`src/rtl/multiword_adder_pkg.sv`:
```
// Shared types and sizing helpers for the chunk-serial wide adder.
// Optional feature macro: MULTIWORD_ADDER_OVF_EN (signed overflow output).
package multiword_adder_pkg;

  typedef enum logic [1:0] {
    IDLE,
    RUN,
    DONE
  } state_e;

  function automatic int nchunk(input int width, input int chunk);
    return width / chunk;
  endfunction

  // Keep the counter at least one bit wide even for a single-chunk build.
  function automatic int cnt_width(input int n);
    return (n > 1) ? $clog2(n) : 1;
  endfunction

endpackage

```
`src/rtl/multiword_adder_seq_if.sv`:
```
// Handshake/data bundle for multiword_adder_seq.
// Optional feature macro: MULTIWORD_ADDER_OVF_EN adds the ovf signal.
interface multiword_adder_seq_if #(
  parameter int WIDTH = 16
);

  logic             in_valid;
  logic             in_ready;
  logic [WIDTH-1:0] a;
  logic [WIDTH-1:0] b;
  logic             cin;
  logic             out_valid;
  logic             out_ready;
  logic [WIDTH-1:0] sum;
  logic             cout;
  logic             busy;
`ifdef MULTIWORD_ADDER_OVF_EN
  logic             ovf;
`endif

  modport slave (
    input  in_valid, a, b, cin, out_ready,
`ifdef MULTIWORD_ADDER_OVF_EN
    output ovf,
`endif
    output in_ready, out_valid, sum, cout, busy
  );

  modport master (
    output in_valid, a, b, cin, out_ready,
`ifdef MULTIWORD_ADDER_OVF_EN
    input  ovf,
`endif
    input  in_ready, out_valid, sum, cout, busy
  );

endinterface

```
`src/rtl/multiword_adder_seq_rca_chunk.sv`:
```
// CHUNK-bit combinational ripple-carry adder built from 1-bit full adders.
// Optional feature macro: MULTIWORD_ADDER_OVF_EN exposes the carry into the MSB.
module rca_chunk #(
  parameter int CHUNK = 4
) (
  input  logic [CHUNK-1:0] a,
  input  logic [CHUNK-1:0] b,
  input  logic             ci,
  output logic [CHUNK-1:0] s,
`ifdef MULTIWORD_ADDER_OVF_EN
  output logic             c_msb,
`endif
  output logic             co
);

  logic [CHUNK:0] c;

  assign c[0] = ci;

  for (genvar i = 0; i < CHUNK; i++) begin : g_fa
    assign s[i]   = a[i] ^ b[i] ^ c[i];
    assign c[i+1] = (a[i] & b[i]) | (c[i] & (a[i] ^ b[i]));
  end

  assign co = c[CHUNK];
`ifdef MULTIWORD_ADDER_OVF_EN
  assign c_msb = c[CHUNK-1];
`endif

endmodule

```
`src/rtl/multiword_adder_seq.sv`:
```
// Wide adder that processes one CHUNK-bit slice per cycle, LSB first, carry registered between slices.
// Optional feature macro: MULTIWORD_ADDER_OVF_EN adds a registered signed-overflow flag.
module multiword_adder_seq
  import multiword_adder_pkg::*;
#(
  parameter int WIDTH = 16,
  parameter int CHUNK = 4
) (
  input  logic                 clk,
  input  logic                 rst_n,
  multiword_adder_seq_if.slave bus
);

  localparam int NCHUNK = nchunk(WIDTH, CHUNK);
  localparam int CW     = cnt_width(NCHUNK);

  if (WIDTH % CHUNK != 0) begin : g_bad_width
    $error("multiword_adder_seq: WIDTH must be a multiple of CHUNK");
  end

  state_e           state_q, state_d;
  logic [WIDTH-1:0] a_q, a_d;
  logic [WIDTH-1:0] b_q, b_d;
  logic [WIDTH-1:0] sum_q, sum_d;
  logic             carry_q, carry_d;
  logic [CW-1:0]    cnt_q, cnt_d;
  logic [CHUNK-1:0] chunk_sum;
  logic             chunk_co;
`ifdef MULTIWORD_ADDER_OVF_EN
  logic             chunk_cmsb;
  logic             ovf_q, ovf_d;
`endif

  rca_chunk #(.CHUNK(CHUNK)) u_rca (
    .a     (a_q[CHUNK-1:0]),
    .b     (b_q[CHUNK-1:0]),
    .ci    (carry_q),
    .s     (chunk_sum),
`ifdef MULTIWORD_ADDER_OVF_EN
    .c_msb (chunk_cmsb),
`endif
    .co    (chunk_co)
  );

  always_ff @(posedge clk or negedge rst_n) begin
    if (!rst_n) begin
      state_q <= IDLE;
      a_q     <= '0;
      b_q     <= '0;
      sum_q   <= '0;
      carry_q <= 1'b0;
      cnt_q   <= '0;
`ifdef MULTIWORD_ADDER_OVF_EN
      ovf_q   <= 1'b0;
`endif
    end else begin
      state_q <= state_d;
      a_q     <= a_d;
      b_q     <= b_d;
      sum_q   <= sum_d;
      carry_q <= carry_d;
      cnt_q   <= cnt_d;
`ifdef MULTIWORD_ADDER_OVF_EN
      ovf_q   <= ovf_d;
`endif
    end
  end

  always_comb begin
    state_d = state_q;
    a_d     = a_q;
    b_d     = b_q;
    sum_d   = sum_q;
    carry_d = carry_q;
    cnt_d   = cnt_q;
`ifdef MULTIWORD_ADDER_OVF_EN
    ovf_d   = ovf_q;
`endif
    unique case (state_q)
      IDLE: begin
        if (bus.in_valid) begin
          a_d     = bus.a;
          b_d     = bus.b;
          carry_d = bus.cin;
          cnt_d   = '0;
          state_d = RUN;
        end
      end
      RUN: begin
        // Slice sums enter at the top so the LSB slice ends up at bit 0 after NCHUNK shifts.
        a_d     = a_q >> CHUNK;
        b_d     = b_q >> CHUNK;
        sum_d   = (sum_q >> CHUNK) | (WIDTH'(chunk_sum) << (WIDTH - CHUNK));
        carry_d = chunk_co;
        cnt_d   = cnt_q + CW'(1);
        if (cnt_q == CW'(NCHUNK - 1)) begin
          state_d = DONE;
`ifdef MULTIWORD_ADDER_OVF_EN
          ovf_d   = chunk_cmsb ^ chunk_co;
`endif
        end
      end
      DONE: begin
        if (bus.out_ready) begin
          state_d = IDLE;
        end
      end
      default: state_d = IDLE;
    endcase
  end

  assign bus.in_ready  = (state_q == IDLE);
  assign bus.out_valid = (state_q == DONE);
  assign bus.busy      = (state_q != IDLE);
  assign bus.sum       = sum_q;
  assign bus.cout      = carry_q;
`ifdef MULTIWORD_ADDER_OVF_EN
  assign bus.ovf       = ovf_q;
`endif

endmodule
```
`src/flat_wrapper.sv`:
```
// flat-port wrapper written by rule: the top's interface ports become plain ports
module multiword_adder_seq_flat import multiword_adder_pkg::*;
#(
  parameter int WIDTH = 16,
  parameter int CHUNK = 4
)
  (clk, rst_n, bus_in_valid, bus_a, bus_b, bus_cin, bus_out_ready, bus_in_ready, bus_out_valid, bus_sum, bus_cout, bus_busy);
  multiword_adder_seq_if #(.WIDTH(WIDTH)) bus_i ();
  input  logic clk;
  input  logic rst_n;
  input wire logic [$bits(bus_i.in_valid)-1:0] bus_in_valid;
  input wire logic [$bits(bus_i.a)-1:0] bus_a;
  input wire logic [$bits(bus_i.b)-1:0] bus_b;
  input wire logic [$bits(bus_i.cin)-1:0] bus_cin;
  input wire logic [$bits(bus_i.out_ready)-1:0] bus_out_ready;
  output wire logic [$bits(bus_i.in_ready)-1:0] bus_in_ready;
  output wire logic [$bits(bus_i.out_valid)-1:0] bus_out_valid;
  output wire logic [$bits(bus_i.sum)-1:0] bus_sum;
  output wire logic [$bits(bus_i.cout)-1:0] bus_cout;
  output wire logic [$bits(bus_i.busy)-1:0] bus_busy;
  assign bus_i.in_valid = bus_in_valid;
  assign bus_i.a = bus_a;
  assign bus_i.b = bus_b;
  assign bus_i.cin = bus_cin;
  assign bus_i.out_ready = bus_out_ready;
  assign bus_in_ready = bus_i.in_ready;
  assign bus_out_valid = bus_i.out_valid;
  assign bus_sum = bus_i.sum;
  assign bus_cout = bus_i.cout;
  assign bus_busy = bus_i.busy;
  multiword_adder_seq #(.WIDTH(WIDTH), .CHUNK(CHUNK)) u_core (.clk(clk), .rst_n(rst_n), .bus(bus_i));
endmodule
```
`config.mk`:
```
export PLATFORM = asap7
export DESIGN_NAME = multiword_adder_seq_flat
export DESIGN_NICKNAME = d
export VERILOG_FILES = /design/src/rtl/multiword_adder_pkg.sv /design/src/rtl/multiword_adder_seq_if.sv /design/src/rtl/multiword_adder_seq_rca_chunk.sv /design/src/rtl/multiword_adder_seq.sv /design/src/flat_wrapper.sv
export SDC_FILE = /design/constraint.sdc
export NUM_CORES = 1
export LEC_CHECK = 0
export BUFFER_PORTS_ARGS = -buffer_cell BUFx2_ASAP7_75t_R
export CAP_MARGIN = 20
export CORE_MARGIN = 1
export CORE_UTILIZATION = 35
export CORNER = TC
export DETAILED_ROUTE_END_ITERATION = 12
export PLACE_DENSITY = 0.62
export SLEW_MARGIN = 30
export SYNTH_ARGS = -nofsm -noshare
export SYNTH_HDL_FRONTEND = slang
export SYNTH_SLANG_ARGS = --single-unit
```
`constraint.sdc`:
```
# times in ps, capacitances in fF
create_clock -name clk -period 780 [get_ports clk]
set_input_delay 156 -clock clk [delete_from_list [all_inputs] [get_ports clk]]
set_output_delay 156 -clock clk [all_outputs]
set_load 2 [all_outputs]
```
# ---- Word level (Yosys, flattened, before mapping)
# Index checks and enable logic that the tools add are counted.
# Widths: inputs -> output; s select.
dict set report word_totals {
  elab_cells 51
  ff_bits 53
  in_bits 37
  output_inout_bits 20
}
dict set report op_classes {
  n_reduce_logical 5
  bitwise 21
  eq_ne 6
  n_addsub 1
  n_mux 12
}
# operator count
set op_table {}
lappend op_table {{$pmux 16 s2} 2}
lappend op_table {{$mux 16} 2}
lappend op_table {{$or 12x16->16} 1}
lappend op_table {{$and 1x1->1} 8}
lappend op_table {{$mux 2} 4}
lappend op_table {{$xor 1x1->1} 8}
lappend op_table {{$pmux 2 s3} 1}
lappend op_table {{$eq 2x2->1 const B} 2}
lappend op_table {{$ne 2x2->1 const B} 2}
lappend op_table {{$or 1x1->1} 4}
lappend op_table {{$pmux 2 s2} 1}
lappend op_table {{$reduce_bool 2->1} 2}
lappend op_table {{$reduce_and 3->1} 1}
lappend op_table {{$add 2x1->2 const B} 1}
lappend op_table {{$eq 2x1->1 const B} 1}
lappend op_table {{$logic_not 2->1} 1}
lappend op_table {{$ne 2x1->1 const B} 1}
lappend op_table {{$pmux 1 s2} 1}
lappend op_table {{$reduce_and 2->1} 1}
lappend op_table {{$mux 1} 1}

# ---- Depth between registers and ports, before layout
# Gate-level depths: netlist of the first run.
dict set report logic_depth {
  word_depth 10
  depth_mapped 10
}

# ---- Hierarchy
# From an unflattened synthesis of the first run, not the netlist that was laid out.
dict set report unflattened {
  cells_unflattened 249
  hier_area_um2 38.593
}
# module area_per_inst_um2 cells_per_inst n_inst
set modules_own_cells {}
lappend modules_own_cells {multiword_adder_seq 37.194 237 1}
lappend modules_own_cells {rca_chunk 1.400 12 1}

# ---- Least setup slack after synthesis of the first run
# No wires, ideal clock.
dict set report synth_path {
  path_kind {register to output}
  from {register u_core.state_q[0]}
  to {output bus_busy}
  stages_incl_launch_ff 4
  setup_slack_ps 475.1
  arrival_time_ps 148.9
  required_time_ps 624.0
  path_cell_list {DFFASRHQNx1 -> BUFx3 -> AND2x2 -> INVx1}
}
dict set report synth_via {
  elab_chain_len 1
}
# item line_no
set synth_rtl {}
lappend synth_rtl {{from (decl)} multiword_adder_seq.sv:21} ;# state_e state_q, state_d;
lappend synth_rtl {{from (signal assigned)} multiword_adder_seq.sv:57} ;# state_q <= state_d;
lappend synth_rtl {{$reduce_bool 2->1} multiword_adder_seq.sv:114} ;# assign bus.busy = (state_q != IDLE);
lappend synth_rtl {{to (decl)} flat_wrapper.sv:20} ;# output wire logic [$bits(bus_i.busy)-1:0] bus_busy;
# No other way between the ends.

# ---- Worst setup path in the final report of the first run
dict set report layout_path {
  from {register u_core.state_q[1]}
  to {output bus_out_valid}
}
dict set report layout_via {
  elab_chain_len 1
}
# item line_no
set layout_rtl {}
lappend layout_rtl {{$eq 2x2->1} multiword_adder_seq.sv:113} ;# assign bus.out_valid = (state_q == DONE);
lappend layout_rtl {{to (decl)} flat_wrapper.sv:17} ;# output wire logic [$bits(bus_i.out_valid)-1:0] bus_out_valid;
# No other way between the ends.

==> results of run 1 <==
-- power breakdown --
| group | internal (mW) | switching (mW) | leakage [nW] |
|---|---|---|---|
| Combinational | 0.0925 | 0.113 | 17.3 |
| Clock | 0.0149 | 0.0249 | 0.836 |
| Sequential | 0.135 | 0.0279 | 9.37 |
| Total | 0.243 | 0.166 | 27.5 |
-- kinds of logic after synthesis --
| kind of cell | after synthesis | synth area share (%) |
|---|---|---|
| other cells | 1 | 0.1071 |
| compound gates | 72 | 25.05 |
| buf+inv | 87 | 12.42 |
| simple gates | 51 | 11.24 |
| fa+ha+maj | 4 | 1.999 |
| flops | 53 | 49.18 |
-- registers in the layout, summed over array words and instances (netlist names) --
register         count
u_core.a_q          16
u_core.cnt_q         2
u_core.b_q          16
u_core.bus.cout      1
u_core.state_q       2
u_core.bus.sum      16
-- worst reg2reg max path: stages (launching register included) --
cell and delay (ps):
DFFASRHQNx1 132, INVx2 94, AO21x1 94, AO32x1 54
-- final cells by class --
type / instances / area share (%)
clock inverter: 1 / 0.1792
clock buffer: 7 / 1.344
tie: 53 / 4.749
multi-input combinational: 127 / 32.05
inverter: 68 / 6.243
tap: 78 / 4.660
sequential: 53 / 41.16
timing repair buffer: 59 / 9.618
-- cell usage in the layout, fill, tap and decap left out, types with 2 or more instances in the layout --
cell / count
INVx1: 65
BUFx2: 58
DFFASRHQNx1: 53
TIEHIx1: 53
AND3x1: 31
AO32x1: 17
OR3x1: 13
AOI211x1: 13
OA21x2: 12
AOI221x1: 12
AO22x1: 10
BUFx4: 5
AOI21x1: 4
FAx1: 4
AND2x2: 3
INVx3: 2
AO21x1: 2
AND2x4: 2
BUFx12f: 2
-- per-layer routing --
layer  share of wire (%)  wire, um
M3                    50       389
M6                     0         0
M5                   3.2        25
M7                     0         0
M2                    38       295
M4                   8.2        63
-- path summary, 6_finish.rpt --
check                                                 end  depth (start not counted)  slack, ps                      startpoint
max                                         bus_out_valid                          3        268   u_core.state_q[1]$_DFFE_PN0P_
min                        u_core.bus.sum[12]$_DFFE_PN0P_                          1         57  u_core.bus.sum[12]$_DFFE_PN0P_
max reg2reg                    u_core.b_q[14]$_DFFE_PN0P_                          3        390   u_core.state_q[1]$_DFFE_PN0P_
min reg2reg                u_core.bus.sum[12]$_DFFE_PN0P_                          1         57  u_core.bus.sum[12]$_DFFE_PN0P_
max in group asynchronous       u_core.a_q[0]$_DFFE_PN0P_                          3        587                           rst_n
min in group asynchronous   u_core.bus.sum[3]$_DFFE_PN0P_                          1        103                           rst_n
==> impl_metrics.ini, run 1 <==
[timing]
fmax_ghz = 1.953
tns_ps = 0
tightest_slew_ps = 185.3
rsz0062_at_grt = false
period_needed_ps = 512.1
skew_ps = 4.457
fin_crit_sh_pct = 65.66
fin_ws_ps = 267.9
holdWs_ps = 56.64
setup_viol = 0
finalHoldViolations = 0
final-max-slew-violation-count = 0
max_slew_margin_pct = 42.10

[setup_path]
critical_path_buf_inv_count = 2
start_kind = register
path_cells = INVx2 > AND2x2 > BUFx2
cpMaxStageDelayCell = DFFASRHQNx1
critPathRequiredTime_ps = 624
cpLargestDelayFamily = flip-flops
crit_path_end_kind = output pin
crit_arrival_ps = 356
slowest_delay_ps = 138
crit_fanout = 32
critical_path_class = register to output pin

[outcome]
status = finished clean

[finish]
ff_latch_area_um2 = 20.09
nFillCells = 598
areaGrowthSynthToFinish_pct = 19.49
antenna_cells = 0
multiInputGateArea_um2 = 15.64
final_util_pct = 43.14
nNetsFinal = 408
design_area_um2 = 48.81
drive_gt1_share_pct = 24.18
fin_cells = 446

[route]
routed_via_density = 6.341
wirelength_um = 773
firstDrtPassIters = 4
dr_total_vias = 2828
ant_nets = 0
wire_per_inst_um = 1.733
drtIter0Drc = 82
drc_errors = 0

[die]
die_x_um = 12.80
die_area_um2 = 163.9
die_y_um = 12.80
coreArea_um2 = 113.2
io_pins = 57
rows = 39
start_util_pct = 36.10

[power_and_ir_drop]
peakVddDrop_mv = 3.307
p_per_area_nw_per_um2 = 8373
total_power_uw = 408.7
leakagePower_nw = 27.51

[global_route]
grt_pass1_vias = 2845
m2_usage_pct = 13.33
grt-ovfl-total = 0
busiest_layer = M2
track_usage_pct = 5.859
grt_max_degree = 48
globalRoutem3Util_pct = 12.05
grt_pass1_wl_um = 1277
use_m4_pct = 1.773

[placed_design]
post-place-ws_ps = 334.2
portBuffers = 56
post-dp-hpwl_um = 553.9
placed_cells = 438
place_area_um2 = 48.07
gp_congestion = 0.5441

[logic_synthesis]
ys_top_cells_by_count = 65 x INVx1, 53 x DFFASRHQNx1, 31 x AND3x1
synth_cells = 268
async_flop_share_pct = 100.0
synth_area_per_cell_um2 = 0.1524
yosysWarnings = 1
synth.top_cell.area_share_pct = 49.18
yosysSeqAreaShare_pct = 49.18
syn-cell-area_um2 = 40.85
synth_area_leaders = DFFASRHQNx1 49%, INVx1 7.0%, AND3x1 6.6%
ys.flop_type = DFFASRHQNx1
synth_top_cell_by_area = DFFASRHQNx1
synthDistinctLibCells = 26
synth.most_common_cell = INVx1
ys_ff_latch = 53

[clock_network]
cts_resized = 0
ctsLongestPathBuffers = 2
cts_setup_buffers = 0
clk_latency_ps = 59
cts-root-buf = BUFx4
clk_pin_slew_worst_paths_ps = 30
htree_levels = 2
postCtsHoldBufs = 0
cts_buffers = 5
cts.sinks = 53
cts_tree = built

[min_path]
hold_class = register to register

[job]
drv_cap = 0
No activity file was read; power rests on OpenSTA's default activity.
==> inputs of run 2 (changes only) <==
- PLACE_DENSITY: 0.62 -> 0.64
- clock period: 780 -> 450 ps (I/O delays scaled with it)
==> run 2 against run 1 <==
Effect of this change:
- hold slack worse by 27 ps
- flip-flop and latch count stayed put
- largest cell class unchanged
- largest power group unchanged
- final cell count is 0.22% higher
- highest routed layer unchanged
==> impl_metrics.ini, run 2 (synthesis results as in run 1) <==
[clock_network]
ctsLongestPathBuffers = 2
cts-root-buf = BUFx4
cts_buffers = 5
cts.sinks = 53
cts_setup_buffers = 0
clk_latency_ps = 60
htree_levels = 2
clk_pin_slew_worst_paths_ps = 31
cts_resized = 0
postCtsHoldBufs = 0
cts_tree = built

[power_and_ir_drop]
p_int_uw = 428.5
swShare_pct = 40.28
p_comb_share_pct = 50.2
total_power_uw = 717.7
p_per_area_nw_per_um2 = 14630
leakagePower_nw = 27.97
power.switching_uw = 289.1
seq_power_share_pct = 38.9
peakVddDrop_mv = 5.176
p_clk_share_pct = 11.0

[placed_design]
post-dp-hpwl_um = 547.5
gp_congestion = 0.5318
portBuffers = 56
post-place-ws_ps = 140.9

[setup_path]
crit_path_end_kind = output pin
critical_path_class = register to output pin
crit_arrival_ps = 243
crit_fanout = 32
reg2reg_slack_ps = 140
rr_endpoint = u_core.bus.sum[15]$_DFFE_PN0P_
r2r_cells = 10
critPathRequiredTime_ps = 360
r2r_start = u_core.bus.cout$_DFFE_PN0P_
start_kind = register

[route]
wl_m2_um = 270
wl_m4_um = 73
dr_total_vias = 2794
routed_via_density = 6.251
ant_nets = 0
drc_errors = 0
drtIter0Drc = 64
wl_m3_um = 381
wirelength_um = 752
wire_per_inst_um = 1.682
firstDrtPassIters = 4

[timing]
period_needed_ps = 332.6
fin_ws_ps = 117.4
tightest_slew_ps = 147.5
finalHoldViolations = 0
final-max-slew-violation-count = 0
rsz0062_at_grt = false
skew_ps = 4.530
fin_crit_sh_pct = 73.91
tns_ps = 0
max_slew_margin_pct = 53.90
setup_viol = 0
fmax_ghz = 3.007
holdWs_ps = 29.34

[die]
die_x_um = 12.80
rows = 39
start_util_pct = 36.10
die_area_um2 = 163.9
die_y_um = 12.80
io_pins = 57
coreArea_um2 = 113.2

[finish]
layout_commonest_cell = INVx1
drive_gt1_share_pct = 24.39
mostFrequentLayoutCells = 65 x INVx1, 57 x BUFx2, 53 x DFFASRHQNx1, 53 x TIEHIx1, 31 x AND3x1
areaGrowthSynthToFinish_pct = 20.09
nNetsFinal = 409
antenna_cells = 0

[global_route]
grt-ovfl-total = 0
grt_pass1_vias = 2767
grt_pass1_wl_um = 1242
track_usage_pct = 5.757
grt_max_degree = 39

[outcome]
status = finished clean

[job]
drv_cap = 0

[min_path]
hold_class = primary input to asynchronous set/reset pin
[run 2: cell count changes in the layout (fill, tap and decap cells not counted)]
cell    previous run  this run
BUFx10             0         1
INVx4              1         0
BUFx3              1         2
INVx6              0         1
BUFx2             58        57
[run 2: layout make-up]
| type | instances | area [um^2] |
|---|---|---|
| flip-flops and latches | 53 | 20.09 |
| clock inverters | 1 | 0.1166 |
| well taps | 78 | 2.274 |
| repair buffers | 60 | 4.782 |
| tie cells | 53 | 2.318 |
| fillers | 600 | 64.09 |
| inverters | 68 | 3.047 |
| clock buffers | 7 | 0.7873 |
| multi-input cells | 127 | 15.64 |
[run 2: critical path: stages (launching register included)]
cell and delay [ps]:
DFFASRHQNx1 70, INVx2 52, AND2x2 37, BUFx2 22
[run 2: layer usage]
layer | global-route usage [%] | vias to the layer above | part of all wire [%]
M7 | 0 | - | 0
M6 | 0 | 0 | 0
M5 | 1.806 | 0 | 3.5
M4 | 2.186 | 31 | 9.7
M3 | 11.75 | 145 | 51
M2 | 12.41 | 1563 | 36
M1 | - | 1055 | -
[run 2: power groups by stage]
stage	Combinational [mW]	Sequential [mW]	Clock, mW
2_1_floorplan	0.338	0.277	0
3_3_place_gp	0.356	0.284	0
3_5_place_dp	0.362	0.285	0
4_1_cts	0.362	0.280	0.0798
5_1_grt	0.381	0.284	0.0830
6_report	0.360	0.279	0.0788
[run 2: worst max-delay path by stage]
stage	endpoint	cells after the start	slack [ps]	startpoint
4_1_cts	bus_out_valid	3	116	u_core.state_q[1]$_DFFE_PN0P_
3_3_place_gp	u_core.b_q[14]$_DFFE_PN0P_	4	148	bus_in_valid
5_1_grt	bus_out_valid	3	105	u_core.state_q[1]$_DFFE_PN0P_
6_report	bus_out_valid	3	117	u_core.state_q[1]$_DFFE_PN0P_
2_1_floorplan	u_core.bus.sum[15]$_DFFE_PN0P_	10	149	u_core.bus.cout$_DFFE_PN0P_
3_5_place_dp	u_core.bus.sum[15]$_DFFE_PN0P_	10	141	u_core.bus.cout$_DFFE_PN0P_
[run 2: through the flow]
stage	instance area (um^2)	utilization, %	instances
floorplan	43.13	-	320
global placement	47.63	42.10	437
detailed placement	48.16	42.56	439
CTS	49.06	43.36	447
global route	49.06	43.36	447
finish	49.06	43.36	447
